This run uses the ASAP7 PDK with modified .lib files. The gates' delay, capacitance and power values were changed, so the results differ from those of the original ASAP7. The other PDK files (.lef, .gds, wire RC) are unchanged.

<file path="config.mk">
export PLATFORM = asap7
export DESIGN_NAME = wb_arbiter
export DESIGN_NICKNAME = d
export VERILOG_FILES = /design/src/rtl/wb_arbiter.sv
export SDC_FILE = /design/constraint.sdc
export NUM_CORES = 1
export LEC_CHECK = 0
export ABC_AREA = 1
export ABC_CLOCK_PERIOD_IN_PS = 460
export BC_NLDM_LIB_FILES = /design/modified/asap7sc7p5t_AO_RVT_FF_nldm_211120.lib /design/modified/asap7sc7p5t_INVBUF_RVT_FF_nldm_220122.lib /design/modified/asap7sc7p5t_OA_RVT_FF_nldm_211120.lib /design/modified/asap7sc7p5t_SIMPLE_RVT_FF_nldm_211120.lib /design/modified/asap7sc7p5t_SEQ_RVT_FF_nldm_220123.lib
export BUFFER_PORTS_ARGS = -buffer_cell BUFx2_ASAP7_75t_R
export CELL_PAD_IN_SITES_DETAIL_PLACEMENT = 1
export CELL_PAD_IN_SITES_GLOBAL_PLACEMENT = 1
export CORE_UTILIZATION = 36
export CORNER = BC
export DETAILED_ROUTE_END_ITERATION = 12
export PLACE_DENSITY_LB_ADDON = 0.1
export SKIP_CTS_REPAIR_TIMING = 1
export SYNTH_ARGS = -nofsm -noshare
export SYNTH_HDL_FRONTEND = slang
export SYNTH_SLANG_ARGS = --single-unit
</file>
<file path="constraint.sdc">
# times in ps, capacitances in fF
create_clock -name clk -period 460 [get_ports clk]
set_input_delay 69 -clock clk [delete_from_list [all_inputs] [get_ports clk]]
set_output_delay 69 -clock clk [all_outputs]
set_load 2 [all_outputs]
</file>
<file path="src/rtl/wb_arbiter.sv">
// -----------------------------------------------------------------------------
// wb_arbiter
// Writeback arbiter between the execution pipes (0 ALU, 1 LSU, 2 MUL, 3 DIV)
// and the single register-file write port. One pipe is granted per cycle by
// fixed priority (lowest ID wins). A per-pipe wait counter promotes pipes that
// have been denied for STARVE_LIMIT consecutive cycles ahead of fixed priority.
// The granted beat is registered and presented on wb_* for exactly one cycle.
//
// Ports:
//   clk          core clock
//   rst          synchronous active-high reset
//   req_valid    per-pipe result valid
//   req_wr_en    per-pipe register-write flag
//   req_rd       per-pipe destination, pipe i at [i*REG_WIDTH +: REG_WIDTH]
//   req_data     per-pipe result, pipe i at [i*32 +: 32]
//   req_ready    one-hot (or zero) grant, combinational
//   wb_valid     registered: a beat was accepted last cycle
//   wb_wr_en     registered regfile write enable (suppressed for x0)
//   wb_rd        registered destination register
//   wb_wr_data   registered write data
//   wb_pipe_id   registered ID of the granted pipe
// -----------------------------------------------------------------------------
module wb_arbiter #(
   parameter int NUM_PIPES    = 4,
   parameter int REG_WIDTH    = 5,
   parameter int STARVE_LIMIT = 8,
   parameter int CNT_WIDTH    = 4
) (
   input  logic                           clk,
   input  logic                           rst,
   input  logic [NUM_PIPES-1:0]           req_valid,
   input  logic [NUM_PIPES-1:0]           req_wr_en,
   input  logic [NUM_PIPES*REG_WIDTH-1:0] req_rd,
   input  logic [NUM_PIPES*32-1:0]        req_data,
   output logic [NUM_PIPES-1:0]           req_ready,
   output logic                           wb_valid,
   output logic                           wb_wr_en,
   output logic [REG_WIDTH-1:0]           wb_rd,
   output logic [31:0]                    wb_wr_data,
   output logic [1:0]                     wb_pipe_id
);

   localparam logic [CNT_WIDTH-1:0] LIMIT_C = CNT_WIDTH'(STARVE_LIMIT);
   localparam logic                 PROMO_EN = (STARVE_LIMIT != 0);

   logic [CNT_WIDTH-1:0] wait_cnt_q [NUM_PIPES];
   logic [CNT_WIDTH-1:0] wait_cnt_d [NUM_PIPES];

   logic [NUM_PIPES-1:0] starve_s;
   logic [NUM_PIPES-1:0] grant_vec_s;
   logic [1:0]           grant_idx_s;
   logic                 grant_any_s;
   logic [REG_WIDTH-1:0] win_rd_s;
   logic [31:0]          win_data_s;
   logic                 win_wr_en_s;

   logic                 wb_valid_q,   wb_valid_d;
   logic                 wb_wr_en_q,   wb_wr_en_d;
   logic [REG_WIDTH-1:0] wb_rd_q,      wb_rd_d;
   logic [31:0]          wb_wr_data_q, wb_wr_data_d;
   logic [1:0]           wb_pipe_id_q, wb_pipe_id_d;

   // Grant selection: starving requesters first, then plain fixed priority.
   always_comb begin
      starve_s    = '0;
      grant_vec_s = '0;
      grant_idx_s = 2'd0;
      grant_any_s = 1'b0;
      for (int i = 0; i < NUM_PIPES; i++) begin
         starve_s[i] = PROMO_EN && req_valid[i] && (wait_cnt_q[i] >= LIMIT_C);
      end
      // Scan high-to-low so the lowest matching ID is the one left standing.
      if (|starve_s) begin
         for (int i = NUM_PIPES - 1; i >= 0; i--) begin
            if (starve_s[i]) begin
               grant_idx_s = 2'(i);
            end else begin
               grant_idx_s = grant_idx_s;
            end
         end
         grant_any_s = !rst;
      end else if (|req_valid) begin
         for (int i = NUM_PIPES - 1; i >= 0; i--) begin
            if (req_valid[i]) begin
               grant_idx_s = 2'(i);
            end else begin
               grant_idx_s = grant_idx_s;
            end
         end
         grant_any_s = !rst;
      end else begin
         grant_any_s = 1'b0;
      end
      if (grant_any_s) begin
         grant_vec_s[grant_idx_s] = 1'b1;
      end else begin
         grant_vec_s = '0;
      end
   end

   assign req_ready = grant_vec_s;

   // Winner payload mux.
   always_comb begin
      win_rd_s    = req_rd[int'(grant_idx_s)*REG_WIDTH +: REG_WIDTH];
      win_data_s  = req_data[int'(grant_idx_s)*32 +: 32];
      // A write to x0 is consumed but never reaches the register file.
      win_wr_en_s = req_wr_en[grant_idx_s] && (win_rd_s != {REG_WIDTH{1'b0}});
   end

   // Next state for the output beat register and the wait counters.
   always_comb begin
      if (grant_any_s) begin
         wb_valid_d   = 1'b1;
         wb_wr_en_d   = win_wr_en_s;
         wb_rd_d      = win_rd_s;
         wb_wr_data_d = win_data_s;
         wb_pipe_id_d = grant_idx_s;
      end else begin
         wb_valid_d   = 1'b0;
         wb_wr_en_d   = 1'b0;
         wb_rd_d      = wb_rd_q;
         wb_wr_data_d = wb_wr_data_q;
         wb_pipe_id_d = wb_pipe_id_q;
      end
      for (int i = 0; i < NUM_PIPES; i++) begin
         if (grant_vec_s[i] || !req_valid[i]) begin
            wait_cnt_d[i] = '0;
         end else if (wait_cnt_q[i] != {CNT_WIDTH{1'b1}}) begin
            wait_cnt_d[i] = wait_cnt_q[i] + CNT_WIDTH'(1);
         end else begin
            wait_cnt_d[i] = wait_cnt_q[i];
         end
      end
   end

   // State registers with synchronous reset; reset drops any beat in flight.
   always_ff @(posedge clk) begin
      if (rst) begin
         wb_valid_q   <= 1'b0;
         wb_wr_en_q   <= 1'b0;
         wb_rd_q      <= '0;
         wb_wr_data_q <= 32'd0;
         wb_pipe_id_q <= 2'd0;
         for (int i = 0; i < NUM_PIPES; i++) begin
            wait_cnt_q[i] <= '0;
         end
      end else begin
         wb_valid_q   <= wb_valid_d;
         wb_wr_en_q   <= wb_wr_en_d;
         wb_rd_q      <= wb_rd_d;
         wb_wr_data_q <= wb_wr_data_d;
         wb_pipe_id_q <= wb_pipe_id_d;
         for (int i = 0; i < NUM_PIPES; i++) begin
            wait_cnt_q[i] <= wait_cnt_d[i];
         end
      end
   end

   assign wb_valid   = wb_valid_q;
   assign wb_wr_en   = wb_wr_en_q;
   assign wb_rd      = wb_rd_q;
   assign wb_wr_data = wb_wr_data_q;
   assign wb_pipe_id = wb_pipe_id_q;

endmodule

</file>
<file path="asap7_excerpts/config.mk">
# Excerpt of asap7/config.mk
# A value set with ?= is a default, which the design's own settings replace.
export DONT_USE_CELLS          = *x1p*_ASAP7* *xp*_ASAP7*
export DONT_USE_CELLS          += SDF* ICG*
export IO_PLACER_H             ?= M4
export IO_PLACER_V             ?= M5
export MIN_ROUTING_LAYER       ?= M2
export MIN_CLK_ROUTING_LAYER   ?= M4
export MAX_ROUTING_LAYER       ?= M7
</file>
<file path="asap7_excerpts/tech.lef">
# Excerpt of asap7/lef/asap7_tech_1x_201209.lef
LAYER M2
  TYPE ROUTING ;
  DIRECTION HORIZONTAL ;
  WIDTH 0.018 ;
  PITCH 0.045 0.036 ;
END M2
LAYER M3
  TYPE ROUTING ;
  DIRECTION VERTICAL ;
  PITCH 0.036 ;
  WIDTH 0.018 ;
END M3
LAYER M4
  TYPE ROUTING ;
  DIRECTION HORIZONTAL ;
  PITCH 0.048 ;
  WIDTH 0.024 ;
END M4
LAYER M5
  TYPE ROUTING ;
  DIRECTION VERTICAL ;
  PITCH 0.048 ;
  WIDTH 0.024 ;
END M5
LAYER M6
  TYPE ROUTING ;
  DIRECTION HORIZONTAL ;
  PITCH 0.064 ;
  WIDTH 0.032 ;
END M6
LAYER M7
  TYPE ROUTING ;
  DIRECTION VERTICAL ;
  PITCH 0.064 ;
  WIDTH 0.032 ;
  TYPE ROUTING ;
  DIRECTION VERTICAL ;
END M7
# Excerpt of asap7/lef/asap7sc7p5t_28_R_1x_220121a.lef
SITE asap7sc7p5t
  CLASS CORE ;
  SIZE 0.054 BY 0.270 ;
END asap7sc7p5t
</file>
<file path="asap7_excerpts/setRC.tcl">
# Excerpt of asap7/setRC.tcl
# kohm/um and fF/um, for estimates until the routed wires are extracted.
set_layer_rc -layer M2 -resistance 4.62311E-02 -capacitance 1.84542E-01
set_layer_rc -layer M3 -resistance 3.63251E-02 -capacitance 1.53955E-01
set_layer_rc -layer M4 -resistance 2.03083E-02 -capacitance 1.89434E-01
set_layer_rc -layer M5 -resistance 1.93005E-02 -capacitance 1.71593E-01
set_layer_rc -layer M6 -resistance 1.18619E-02 -capacitance 1.76146E-01
set_layer_rc -layer M7 -resistance 1.25311E-02 -capacitance 1.47030E-01
set_wire_rc -signal -resistance 3.23151E-02 -capacitance 1.73323E-01
set_wire_rc -clock -resistance 5.13971E-02 -capacitance 1.44549E-01
</file>
<file path="asap7_excerpts/modified/cells.lib">
/* modified .lib (not the original values) */
/* Excerpt of the modified library that the flow read. Cells: for some kinds of gate, the type with
   the most instances after synthesis of run 1. Some cells of the worst setup path after synthesis
   of run 1 are included. Some of that path's arcs have their delay table, with only the index
   points near the path's slews and loads. Further tables are examples, with their first few index
   points only. All files have the units and conditions of the first. Everything else is left out.
   */
/* /design/modified/asap7sc7p5t_AO_RVT_FF_nldm_211120.lib (modified) */
library (asap7sc7p5t_AO_RVT_FF_nldm_211120) {
  delay_model : table_lookup;
  capacitive_load_unit (1,ff);
  leakage_power_unit : "1pW";
  time_unit : "1ps";
  voltage_unit : "1V";
  input_threshold_pct_fall : 50;
  input_threshold_pct_rise : 50;
  nom_voltage : 0.77;
  output_threshold_pct_fall : 50;
  output_threshold_pct_rise : 50;
  slew_lower_threshold_pct_fall : 10;
  slew_lower_threshold_pct_rise : 10;
  slew_upper_threshold_pct_fall : 90;
  slew_upper_threshold_pct_rise : 90;
  lu_table_template (delay_template_7x7_x1) {
    variable_1 : input_net_transition;
    variable_2 : total_output_net_capacitance;
  }
  cell (AO21x1_ASAP7_75t_R) {
    area : 0.08748;
    leakage_power () {
      value : 34.4463;
    }
    pin (Y) {
      direction : output;
      function : "(A1 * A2) + (B)";
      timing () {
        related_pin : "A1";
        timing_sense : positive_unate;
        timing_type : combinational;
        cell_rise (delay_template_7x7_x1) {
          index_1 ("5, 10");
          index_2 ("0.72, 1.44, 2.88");
          values ( \
            "18.0891, 21.4261, 27.4033", \
            "19.3771, 22.7196, 28.6888" \
          );
        }
      }
    }
    pin (A1) {
      direction : input;
      capacitance : 0.78121;
    }
    pin (A2) {
      direction : input;
      capacitance : 0.799058;
    }
    pin (B) {
      direction : input;
      capacitance : 0.799423;
    }
  }
}
/* /design/modified/asap7sc7p5t_INVBUF_RVT_FF_nldm_220122.lib (modified) */
library (asap7sc7p5t_INVBUF_RVT_FF_nldm_211120) {
  lu_table_template (delay_template_7x7_x1) {
    variable_1 : input_net_transition;
    variable_2 : total_output_net_capacitance;
  }
  cell (BUFx2_ASAP7_75t_R) {
    area : 0.0729;
    leakage_power () {
      value : 72.1922;
    }
    pin (Y) {
      direction : output;
      function : "A";
    }
    pin (A) {
      direction : input;
      capacitance : 0.623205;
    }
  }
  cell (BUFx6f_ASAP7_75t_R) {
    area : 0.1458;
    pin (Y) {
      direction : output;
      function : "A";
      timing () {
        related_pin : "A";
        timing_sense : positive_unate;
        timing_type : combinational;
        cell_rise (delay_template_7x7_x1) {
          index_1 ("5, 10");
          index_2 ("2.88, 5.76, 11.52");
          values ( \
            "17.1048, 19.7038, 24.1982", \
            "19.5155, 22.1013, 26.5567" \
          );
        }
      }
    }
    pin (A) {
      direction : input;
      capacitance : 1.43981;
    }
  }
  cell (INVx1_ASAP7_75t_R) {
    area : 0.04374;
    leakage_power () {
      value : 19.8959;
    }
    pin (Y) {
      direction : output;
      function : "!A";
      timing () {
        related_pin : "A";
        timing_sense : negative_unate;
        timing_type : combinational;
        cell_fall (delay_template_7x7_x1) {
          index_1 ("5, 10, 20, 40");
          index_2 ("0.72, 1.44");
          values ( \
            "7.32195, 9.95091", \
            "9.22027, 12.3813", \
            "11.6086, 15.8499", \
            "14.5876, 20.3061" \
          );
        }
      }
    }
    pin (A) {
      direction : input;
      capacitance : 0.670042;
    }
  }
}
/* /design/modified/asap7sc7p5t_OA_RVT_FF_nldm_211120.lib (modified) */
library (asap7sc7p5t_OA_RVT_FF_nldm_211120) {
  lu_table_template (delay_template_7x7_x1) {
    variable_1 : input_net_transition;
    variable_2 : total_output_net_capacitance;
  }
  power_lut_template (power_template_7x7_x1) {
    variable_1 : input_transition_time;
    variable_2 : total_output_net_capacitance;
  }
  cell (OAI21x1_ASAP7_75t_R) {
    area : 0.11664;
    leakage_power () {
      value : 66.8495;
    }
    pin (Y) {
      direction : output;
      function : "(!A1 * !A2) + (!B)";
      timing () {
        related_pin : "A2";
        timing_sense : negative_unate;
        timing_type : combinational;
        cell_rise (delay_template_7x7_x1) {
          index_1 ("5, 10, 20");
          index_2 ("0.72, 1.44");
          values ( \
            "10.7477, 13.3956", \
            "12.4037, 15.0891", \
            "14.9774, 18.0449" \
          );
        }
      }
      internal_power () {
        related_pin : "B";
        when : "(!A1 * A2)";
        rise_power (power_template_7x7_x1) {
          index_1 ("5, 10");
          index_2 ("0.72, 1.44");
          values ( \
            "0.349698, 0.35646", \
            "0.341597, 0.345677" \
          );
        }
      }
    }
    pin (A1) {
      direction : input;
      capacitance : 1.59858;
    }
    pin (A2) {
      direction : input;
      capacitance : 1.39181;
    }
    pin (B) {
      direction : input;
      capacitance : 1.77877;
    }
  }
}
/* /design/modified/asap7sc7p5t_SIMPLE_RVT_FF_nldm_211120.lib (modified) */
library (asap7sc7p5t_SIMPLE_RVT_FF_nldm_250407) {
  lu_table_template (delay_template_7x7) {
    variable_1 : input_net_transition;
    variable_2 : total_output_net_capacitance;
  }
  power_lut_template (power_template_7x7) {
    variable_1 : input_transition_time;
    variable_2 : total_output_net_capacitance;
  }
  cell (AND2x2_ASAP7_75t_R) {
    area : 0.08748;
    pin (Y) {
      direction : output;
      function : "(A * B)";
      timing () {
        related_pin : "B";
        timing_sense : positive_unate;
        timing_type : combinational;
        cell_rise (delay_template_7x7) {
          index_1 ("10, 20, 40");
          index_2 ("1.44, 2.88, 5.76");
          values ( \
            "18.8887, 21.8393, 26.9505", \
            "22.0353, 24.9844, 30.1197", \
            "26.196, 29.2046, 34.3997" \
          );
        }
      }
    }
    pin (A) {
      direction : input;
      capacitance : 0.508974;
    }
    pin (B) {
      direction : input;
      capacitance : 0.51931;
    }
  }
  cell (AND3x1_ASAP7_75t_R) {
    area : 0.08748;
    cell_leakage_power : 35.4653;
    leakage_power () {
      value : 35.4653;
    }
    pin (Y) {
      direction : output;
      function : "(A * B * C)";
    }
    pin (A) {
      direction : input;
      capacitance : 0.58799;
    }
    pin (B) {
      direction : input;
      capacitance : 0.551202;
    }
    pin (C) {
      direction : input;
      capacitance : 0.580875;
    }
  }
  cell (NAND2x1_ASAP7_75t_R) {
    area : 0.08748;
    cell_leakage_power : 53.3066;
    leakage_power () {
      value : 53.3066;
    }
    pin (Y) {
      direction : output;
      function : "(!A) + (!B)";
      timing () {
        related_pin : "B";
        timing_sense : negative_unate;
        timing_type : combinational;
        cell_fall (delay_template_7x7) {
          index_1 ("5, 10");
          index_2 ("5.76, 11.52");
          values ( \
            "20.1753, 35.3621", \
            "22.1585, 37.3933" \
          );
        }
      }
      internal_power () {
        related_pin : "B";
        rise_power (power_template_7x7) {
          index_1 ("5, 10");
          index_2 ("0.72, 1.44, 2.88");
          values ( \
            "0.344459, 0.376605, 0.406018", \
            "0.314167, 0.342057, 0.374497" \
          );
        }
      }
    }
    pin (A) {
      direction : input;
      capacitance : 1.3703;
    }
    pin (B) {
      direction : input;
      capacitance : 1.3723;
    }
  }
  cell (NOR2x1_ASAP7_75t_R) {
    area : 0.08748;
    cell_leakage_power : 18.8079;
    leakage_power () {
      value : 18.8079;
    }
    pin (Y) {
      direction : output;
      function : "(!A * !B)";
      timing () {
        related_pin : "A";
        timing_sense : negative_unate;
        timing_type : combinational;
        cell_fall (delay_template_7x7) {
          index_1 ("20, 40, 80");
          index_2 ("1.44, 2.88");
          values ( \
            "24.2782, 31.4041", \
            "31.3739, 40.6347", \
            "40.7783, 53.005" \
          );
        }
      }
    }
    pin (A) {
      direction : input;
      capacitance : 1.08944;
    }
    pin (B) {
      direction : input;
      capacitance : 1.10419;
    }
  }
}
/* /design/modified/asap7sc7p5t_SEQ_RVT_FF_nldm_220123.lib (modified) */
library (asap7sc7p5t_SEQ_RVT_FF_nldm_220123) {
  lu_table_template (delay_template_7x7) {
    variable_1 : input_net_transition;
    variable_2 : total_output_net_capacitance;
  }
  power_lut_template (passive_power_template_7x1) {
    variable_1 : input_transition_time;
  }
  cell (DFFHQNx1_ASAP7_75t_R) {
    area : 0.2916;
    leakage_power () {
      value : 63.2932;
    }
    pin (QN) {
      direction : output;
      function : "IQN";
      timing () {
        related_pin : "CLK";
        timing_sense : non_unate;
        timing_type : rising_edge;
        cell_rise (delay_template_7x7) {
          index_1 ("5, 10, 20");
          index_2 ("0.72, 1.44");
          values ( \
            "40.5059, 44.5034", \
            "42.3934, 46.3432", \
            "45.47, 49.47" \
          );
        }
      }
    }
    pin (CLK) {
      direction : input;
      capacitance : 0.683833;
      internal_power () {
        when : "(!D * !QN)";
        fall_power (passive_power_template_7x1) {
          index_1 ("5, 10, 20");
          values ( \
            "0.773734, 0.767489, 0.76193" \
          );
        }
      }
    }
    pin (D) {
      direction : input;
      capacitance : 0.813968;
    }
    ff (IQN,IQNN) {
      clocked_on : "CLK";
      next_state : "!D";
    }
  }
}
</file>
The following results are with the modified .lib, not the original.
**Word level (Yosys, flattened, before mapping)**

Memories as Yosys holds them, arrays and structs flattened.
Cells that the tools add are included.

- Add/sub/neg operators: 4
- Reductions and logical operators: 19
- Mux-type cells: 33
- $mul: 1
- Shift operators: 2
- Bitwise operators: 5
- Magnitude comparators: 6
- Eq/ne operators: 4

Operators with widths:

| cell | number |
|---|---|
| 128-bit by 8-bit indexed part select with 32-bit output | 1 |
| 4-bit two-way mux | 13 |
| 2-bit two-way mux | 10 |
| 20-bit by 6-bit indexed part select with 5-bit output | 1 |
| 4-bit by 1-bit adder with 4-bit output, second input constant | 4 |
| 4-bit greater-or-equal comparator, second input constant | 4 |
| 4-bit != test, second input constant | 4 |
| 1-bit two-way mux | 8 |
| 4-bit OR reduction | 2 |
| 1-bit logical AND | 6 |
| 1-bit logical NOT | 5 |
| 2-bit by 3-bit multiplier with 5-bit output, second input constant | 1 |
| 5-bit nonzero test | 1 |
| 1-bit logical OR | 4 |
| 1-bit bitwise OR | 4 |
| 2-bit by 3-bit less-than comparator with 1-bit output, second input constant | 1 |
| 1-bit binary-select mux with 2-bit select | 1 |
| 1-bit demux with 2-bit select | 1 |
| 2-bit by 1-bit greater-or-equal comparator with 1-bit output, second input constant | 1 |
| 2-bit OR reduction | 1 |
| 1-bit NOT | 1 |

- Memories: 1
- Output and inout port bits: 45
- Word-level logic and storage cells: 80
- Flip-flop bits (word level): 41
- Input port bits: 158
- Bits in writable memories: 16

Memories:

| memory | words | bits a word | read ports | clocked after Yosys merged registers in | wr ports | line | source |
|---|---|---|---|---|---|---|---|
| wait_cnt_q | 4 | 4 | 4 | 0 | 4 | 46 | `logic [CNT_WIDTH-1:0] wait_cnt_q [NUM_PIPES];` |

**Logic depth before layout (Yosys ltp)**

Gate-level depths: netlist of run 1.

- Depth in word-level cells: 15
- Gate-level depth with buffers: 12
- Depth with buffers taken out: 10

**Worst setup path before layout of run 1**

Ideal clock, no wire load.

- Path kind: input port to output port
- Start: in req_valid[3]
- End: out req_ready[2]
- Path slack: 62.9 ps
- Path buffers: 3
- Cell stages on the path: 9
- Arrival: 328.1 ps
- Required time: 391.0 ps
- Cell sequence: BUFx6f > INVx1 > OAI21x1 > AND2x2 > NAND2x1 > NAND2x1 > BUFx2 > BUFx2 > NOR2x1

- Longest elaborated chain between the ends: 11
- Elaborated cells on any way between the ends: 21
- Those cells by class: order compare (2); mux (15); reduce/logical (4)

Ends and longest elaborated chain:

| item | line | source |
|---|---|---|
| from (decl) | 31 | `input logic [NUM_PIPES-1:0] req_valid,` |
| 2-bit two-way mux or 1-bit logical AND (tied branches) | 84, 70 |  |
| 2-bit two-way mux, on equally long branches (3 in series) | 84, 75 |  |
| 2-bit two-way mux, on equally long branches | 82, 75 |  |
| 2-bit two-way mux | 73 | `if (\|starve_s) begin` |
| 2-bit by 3-bit less-than comparator with 1-bit output (not written as such) or 2-bit by 1-bit greater-or-equal comparator with 1-bit output (tied branches) | 95 | `grant_vec_s[grant_idx_s] = 1'b1;` |
| 1-bit logical AND (not written as such) | 95 |  |
| 1-bit two-way mux (not written as such) | 95 |  |
| 1-bit demux with 2-bit select | 95 |  |
| 4-bit two-way mux (*) | 94 | `if (grant_any_s) begin` |
| to (decl) | 35 | `output logic [NUM_PIPES-1:0] req_ready,` |

Mark *: on every way between the ends. The rest lies on a longest branch, timed or not.

**The excerpt's cells in the synthesized netlist of run 1**

Instances and area:

| cell | number | total area (um^2) |
|---|---|---|
| OAI21x1 | 79 | 9.215 |
| INVx1 | 65 | 2.843 |
| DFFHQNx1 | 57 | 16.621 |
| NAND2x1 | 41 | 3.587 |
| NOR2x1 | 39 | 3.412 |
| AND3x1 | 27 | 2.362 |
| AND2x2 | 24 | 2.100 |
| AO21x1 | 21 | 1.837 |
| BUFx2 | 16 | 1.166 |
| BUFx6f | 3 | 0.437 |
| types not in the excerpt (15) | 113 | 13.224 |
| all cells | 485 | 56.804 |

**Worst setup path after synthesis of run 1, arc by arc**

Ideal clock, no wire load.

- Path kind: input port to output port
- Input arrival: 69.0 ps

Arcs:

| cell | arc | edges | input transition (ps) | fanout | output load (fF) | cell delay (ps) | arrival at the output (ps) |
|---|---|---|---|---|---|---|---|
| BUFx6f | A to Y | rise to rise | 0.0 | 6 | 7.74 | 18.9 | 87.9 |
| INVx1 | A to Y | rise to fall | 16.9 | 1 | 1.39 | 14.5 | 102.4 |
| OAI21x1 | A2 to Y | fall to rise | 17.4 | 1 | 0.52 | 13.5 | 115.9 |
| AND2x2 | B to Y | rise to rise | 17.7 | 1 | 1.37 | 21.2 | 137.0 |
| NAND2x1 | B to Y | rise to fall | 10.0 | 10 | 6.61 | 24.4 | 161.4 |
| NAND2x1 | B to Y | fall to rise | 46.5 | 3 | 1.88 | 26.0 | 187.4 |
| BUFx2 | A to Y | rise to rise | 31.9 | 10 | 7.73 | 43.5 | 230.9 |
| BUFx2 | A to Y | rise to rise | 40.1 | 10 | 12.76 | 56.3 | 287.2 |
| NOR2x1 | A to Y | rise to fall | 62.6 | 1 | 2.00 | 41.0 | 328.1 |

- Arrival: 328.1 ps
- Required time: 391.0 ps
- Path slack: 62.9 ps

The following results are with the modified .lib, not the original.
==> flow_metrics.tcl, run 1 <==
set metrics [dict create \
    first_iter_violations 64 \
    clk-insertion-delay-late_ps 75 \
    start_kind "flop" \
    max_freq_mhz 2320 \
    vias_per_cell 6.24 \
    crit_path_frequent_cell "NAND2x1" \
    power.leakage_uw 0.0297 \
    portBuffers 202 \
    cp_cell_sequence "INVx2 > NAND2x1 > NAND2x1 > AOI21x1 > INVx4 > AND3x1 > BUFx2" \
    period_share 0.937 \
    relSlewSlack 0.649 \
    final_core_util 0.482 \
    slew_violations 0 \
    synth_area_um2 56.8 \
    synth_cell_type_count 25 \
    p_clk_frac 0.299 \
    seqPwrFrac 0.395 \
    holdCritPathClass "input port to flop" \
    wl_um 1590 \
    dp_cells 766 \
    hold_viol 0 \
    critical_path_class "flop to output port" \
    final_layout_size_suffix_gt1_frac 0.499 \
    path_clk_slew_ps 27 \
    multi_input_area_um2 34.0 \
    syn-num-nets 643 \
    fp.coreArea_um2 156 \
    htree_levels 3 \
    cp_num_buf_inv 3 \
    yosysTopAreaCell "DFFHQNx1" \
    clock_path_buffers 2 \
    run_status "complete, no violations" \
    final_common_cell "BUFx2" \
    layout_min_cycle_time_ps 431 \
    grt_pass1_vias 5313 \
    ir_drop_mv 1.83 \
    rows 46 \
    synth-seq-cells 57 \
    final_area_um2 75.0 \
    yosysTopAreaCellShare 0.293 \
    crit_required_ps 391 \
    ios 203 \
    regArea_um2 16.6 \
    total_power_uw 566 \
    grtUsageTotal 0.0939 \
    rsz0062_at_grt "false" \
    fin_skew_ps 3.92 \
    combPwrFrac 0.306 \
    slowest_delay_ps 57 \
    hpwl_um 1300 \
    gp_routability_congestion 0.574 \
    avgSynthCellArea_um2 0.117 \
    route.antenna.remaining_nets 0 \
    grt_max_degree 38 \
    nets 843 \
    wl_per_cell_um 2.04 \
    cts_root_buf "BUFx4" \
    nFillCells 1183 \
    die_y_um 14.6 \
    intPower_uw 378 \
    die-area_um2 212 \
    yosysSeqAreaShare 0.293 \
    tns_ps 0 \
    start_util 0.365 \
    drt_pass1_iterations 3 \
    path_delay_family "buffers and inverters" \
    cts_sinks 57 \
    cp.arrival_ps 362 \
    grt-ovfl-total 0 \
    critPathMaxFanout 16 \
    place_area_um2 73.2 \
    endpoint_kind "output port" \
    maxCapViolCount 0 \
    grt_pass1_wl_um 2550 \
    tightest_slew_ps 112 \
    ys.warnings.count 1 \
    instances_no_fill 781 \
    cts_tree "done" \
    postSynthCellCount 485 \
    area.growth.synth_to_final_pct 32.0 \
    setup_viol 0 \
    power_density_nw_per_um2 7550 \
    via_count 4870 \
    synth.area.top_cells "DFFHQNx1, OAI21x1, OA21x2, NAND2x1, NOR2x1" \
    mostFrequentLayoutCells "BUFx2, OAI21x1, INVx1" \
    swShare 0.333 \
    die_w_um 14.6 \
    crit_slowest_cell "DFFHQNx1" \
    num_antenna_cells 0 \
    remaining_drc_errors 0 \
    power_switching_uw 188 \
    cts_buffers 9 \
]
[registers in the layout, indices dropped and copies added (netlist names)]
signal	count
wb_wr_data	32
wait_cnt_q	16
wb_pipe_id	2
wb_wr_en	1
wb_valid	1
wb_rd	5
[logic make-up (layout without fill, tap and decap cells)]
group,after synthesis,after routing,share of synthesized area
compound gates,193,193,0.387
buf+inv,101,305,0.111
flops,57,57,0.293
simple gates,134,134,0.209
[worst paths after layout]
path,to,start,slack (ps),cells after the start
max,req_ready[1],wait_cnt_q[1][3],29,7
min,wb_wr_data[4],req_data[4],18,3
max reg2reg,wb_wr_data[6],wait_cnt_q[2][3],78,9
min reg2reg,wb_rd[0],wb_rd[0],50,1
[cells in the mapped netlist, drive strengths merged]
master and n:
AND3 27, AOI21 9, NOR2 41, BUF 31, AND2 24, INV 70, AO21 21, OAI21 79
OA22 22, NAND2 42, AOI22 1, AO22 1, DFFHQN 57, OA21 51, OAI22 5, OA211 4
[through the flow]
step                worst slack, ps  hold WS (ps)
global placement               51.9          48.3
finish                         28.9          18.2
global route                   8.44          13.4
detailed placement             54.9          48.2
floorplan                      62.9          46.9
CTS                           -3.20          15.2
[final cells by class]
cell class / instances / share of cell area
repair buffers: 220 / 0.223
multi-input cells: 327 / 0.454
flip-flops and latches: 57 / 0.222
clock inverters: 3 / 0.00253
clock buffers: 12 / 0.0204
well taps: 92 / 0.0358
inverters: 70 / 0.0430
[worst min-delay path, stage by stage]
cell     delay, ps
BUFx2           18
OAI21x1         14
NAND2x1          9
[power by group through the flow]
stage | clock network [µW] | logic [µW] | registers [µW]
after global placement | 0 | 173 | 231
after detailed placement | 0 | 174 | 231
after floorplan | 0 | 115 | 230
after global routing | 178 | 182 | 225
after CTS | 172 | 175 | 224
final | 169 | 173 | 224
[layer usage]
| layer | track usage | up-vias | routed length (µm) |
|---|---|---|---|
| M7 | 0 | - | 0 |
| M6 | 0 | 0 | 0 |
| M5 | 0.0464 | 0 | 119 |
| M4 | 0.0453 | 110 | 165 |
| M3 | 0.178 | 267 | 713 |
| M2 | 0.192 | 2484 | 594 |
| M1 | - | 2009 | - |
Power figures use the tool's default switching activity.
==> run 2: changes to the inputs <==
CORE_ASPECT_RATIO = 0.75   (was unset)
The following results are with the modified .lib, not the original.
==> run 2 against run 1 <==
  * Clock-buffer cell count decreased by 1
  * Clock power decreased by 4%
  * Global-route usage about the same
  * Critical path type unchanged
  * Largest power group unchanged
==> flow_metrics.tcl, run 2 (synthesis results as in run 1) <==
set metrics [dict create \
    critical_path_class "flop to output port" \
    holdPathStages 3 \
    tightest_slew_ps 91.6 \
    grt_max_degree 25 \
    hold_end "wb_wr_data[22]" \
    largest_register_ffs 32 \
    final_area_um2 74.9 \
    first_iter_violations 43 \
    clock_path_buffers 2 \
    drt_pass1_iterations 2 \
    use_m4 0.0484 \
    worstHoldStart "req_data[22]" \
    grtUsagem2 0.204 \
    path_clk_slew_ps 28 \
    grt_pass1_wl_um 2510 \
    cts_buffers 9 \
    ios 203 \
    power_density_nw_per_um2 7500 \
    clk-insertion-delay-late_ps 77 \
    grtUsageTotal 0.0940 \
    grt_pass1_vias 5240 \
    period_share 0.946 \
    fp.coreArea_um2 152 \
    cp.arrival_ps 366 \
    rrSetupSlack_ps 81 \
    cp_cell_sequence "INVx2 > NAND2x1 > NAND2x1 > AOI21x1 > INVx4 > AND3x1 > BUFx2" \
    run_status "complete, no violations" \
    maxCapViolCount 0 \
    layout_min_cycle_time_ps 435 \
    fin_skew_ps 3.83 \
    cts_tree "done" \
    crit_slowest_cell "DFFHQNx1" \
    wl_per_cell_um 2.11 \
    final_layout_size_suffix_gt1_frac 0.506 \
    nFillCells 1192 \
    power.leakage_uw 0.0298 \
    slew_violations 0 \
    cts_root_buf "BUFx4" \
    die_y_um 12.9 \
    vias_per_cell 6.41 \
    rr_endpoint "wb_wr_data[8]" \
    hold_viol 0 \
    die_w_um 16.5 \
    slowest_delay_ps 58 \
    hpwl_um 1330 \
    nets 850 \
    portBuffers 202 \
    grt-ovfl-total 0 \
    place_area_um2 72.9 \
    via_count 4971 \
    num_antenna_cells 0 \
    start_util 0.373 \
    crit_path_frequent_cell "NAND2x1" \
    area.growth.synth_to_final_pct 31.9 \
    holdCritPathClass "input port to flop" \
    rsz0062_at_grt "false" \
    start_kind "flop" \
    rr_startpoint "wait_cnt_q[1][3]" \
    mostFrequentLayoutCells "BUFx2, OAI21x1, INVx1" \
    m3_usage 0.170 \
    crit_required_ps 391 \
    hold_ws_ps 15.9 \
    max_freq_mhz 2300 \
    rows 39 \
    critPathMaxFanout 16 \
    htree_levels 3 \
    reg2regPathDepth 10 \
    grt.busiest_layer "M2" \
    route.antenna.remaining_nets 0 \
    setup_viol 0 \
    die-area_um2 213 \
    remaining_drc_errors 0 \
    relSlewSlack 0.714 \
    endpoint_kind "output port" \
    ir_drop_mv 2.02 \
    cts_sinks 57 \
    final_common_cell "BUFx2" \
    gp_routability_congestion 0.571 \
    wl_um 1630 \
]
run 2: changes by cell type in the layout (fill, tap and decap cells not counted), sizes merged:
cell | previous run | this run
BUF | 232 | 238
INV | 73 | 75
run 2: worst max-delay path, delay by kind of cell (launching register included):
kind,cells,cell delay [ps]
simple gates,3,76
flops,1,58
buf+inv,3,101
compound gates,1,52
run 2: layout make-up:
type	count	area, µm²	area share
clock buffers	11	1.21	0.0162
clock inverters	5	0.423	0.00565
inverters	70	3.22	0.0430
multi-input cells	327	33.9	0.453
flip-flops and latches	57	16.6	0.222
well taps	78	2.27	0.0304
repair buffers	227	17.2	0.230
run 2: through the flow:
step | total power, µW | worst slack, ps | std cells | util | TNS (ps)
2_1_floorplan | 346 | 62.9 | 485 | - | 0
3_3_place_gp | 404 | 44.7 | 755 | 0.478 | 0
3_5_place_dp | 406 | 44.0 | 755 | 0.478 | 0
4_1_cts | 565 | -14.8 | 771 | 0.489 | -14.8
5_1_grt | 580 | 3.52 | 775 | 0.491 | 0
6_report | 561 | 24.7 | 775 | 0.491 | 0
run 2: worst max-delay path by stage:
stage                     depth (start not counted)        startpoint  slack, ps      endpoint
after global placement                            7      req_valid[1]         45  req_ready[0]
final                                             7  wait_cnt_q[1][3]         25  req_ready[1]
after global routing                              7  wait_cnt_q[0][3]          4  req_ready[1]
after detailed placement                          7      req_valid[1]         44  req_ready[0]
after floorplan                                   9      req_valid[3]         63  req_ready[2]
after CTS                                         7  wait_cnt_q[1][3]        -15  req_ready[0]
run 2: metal layers:
layer  vias up  wire [µm]
M1        2024          -
M2        2558        635
M3         269        695
M4         120        191
M5           0        111
M6           0          0
M7           -          0
run 2: power breakdown:
part           switching (µW)  total, µW  internal [µW]
registers                9.21        224            215
logic                    93.4        174           80.9
clock network            92.9        163           70.3
total                     196        561            366
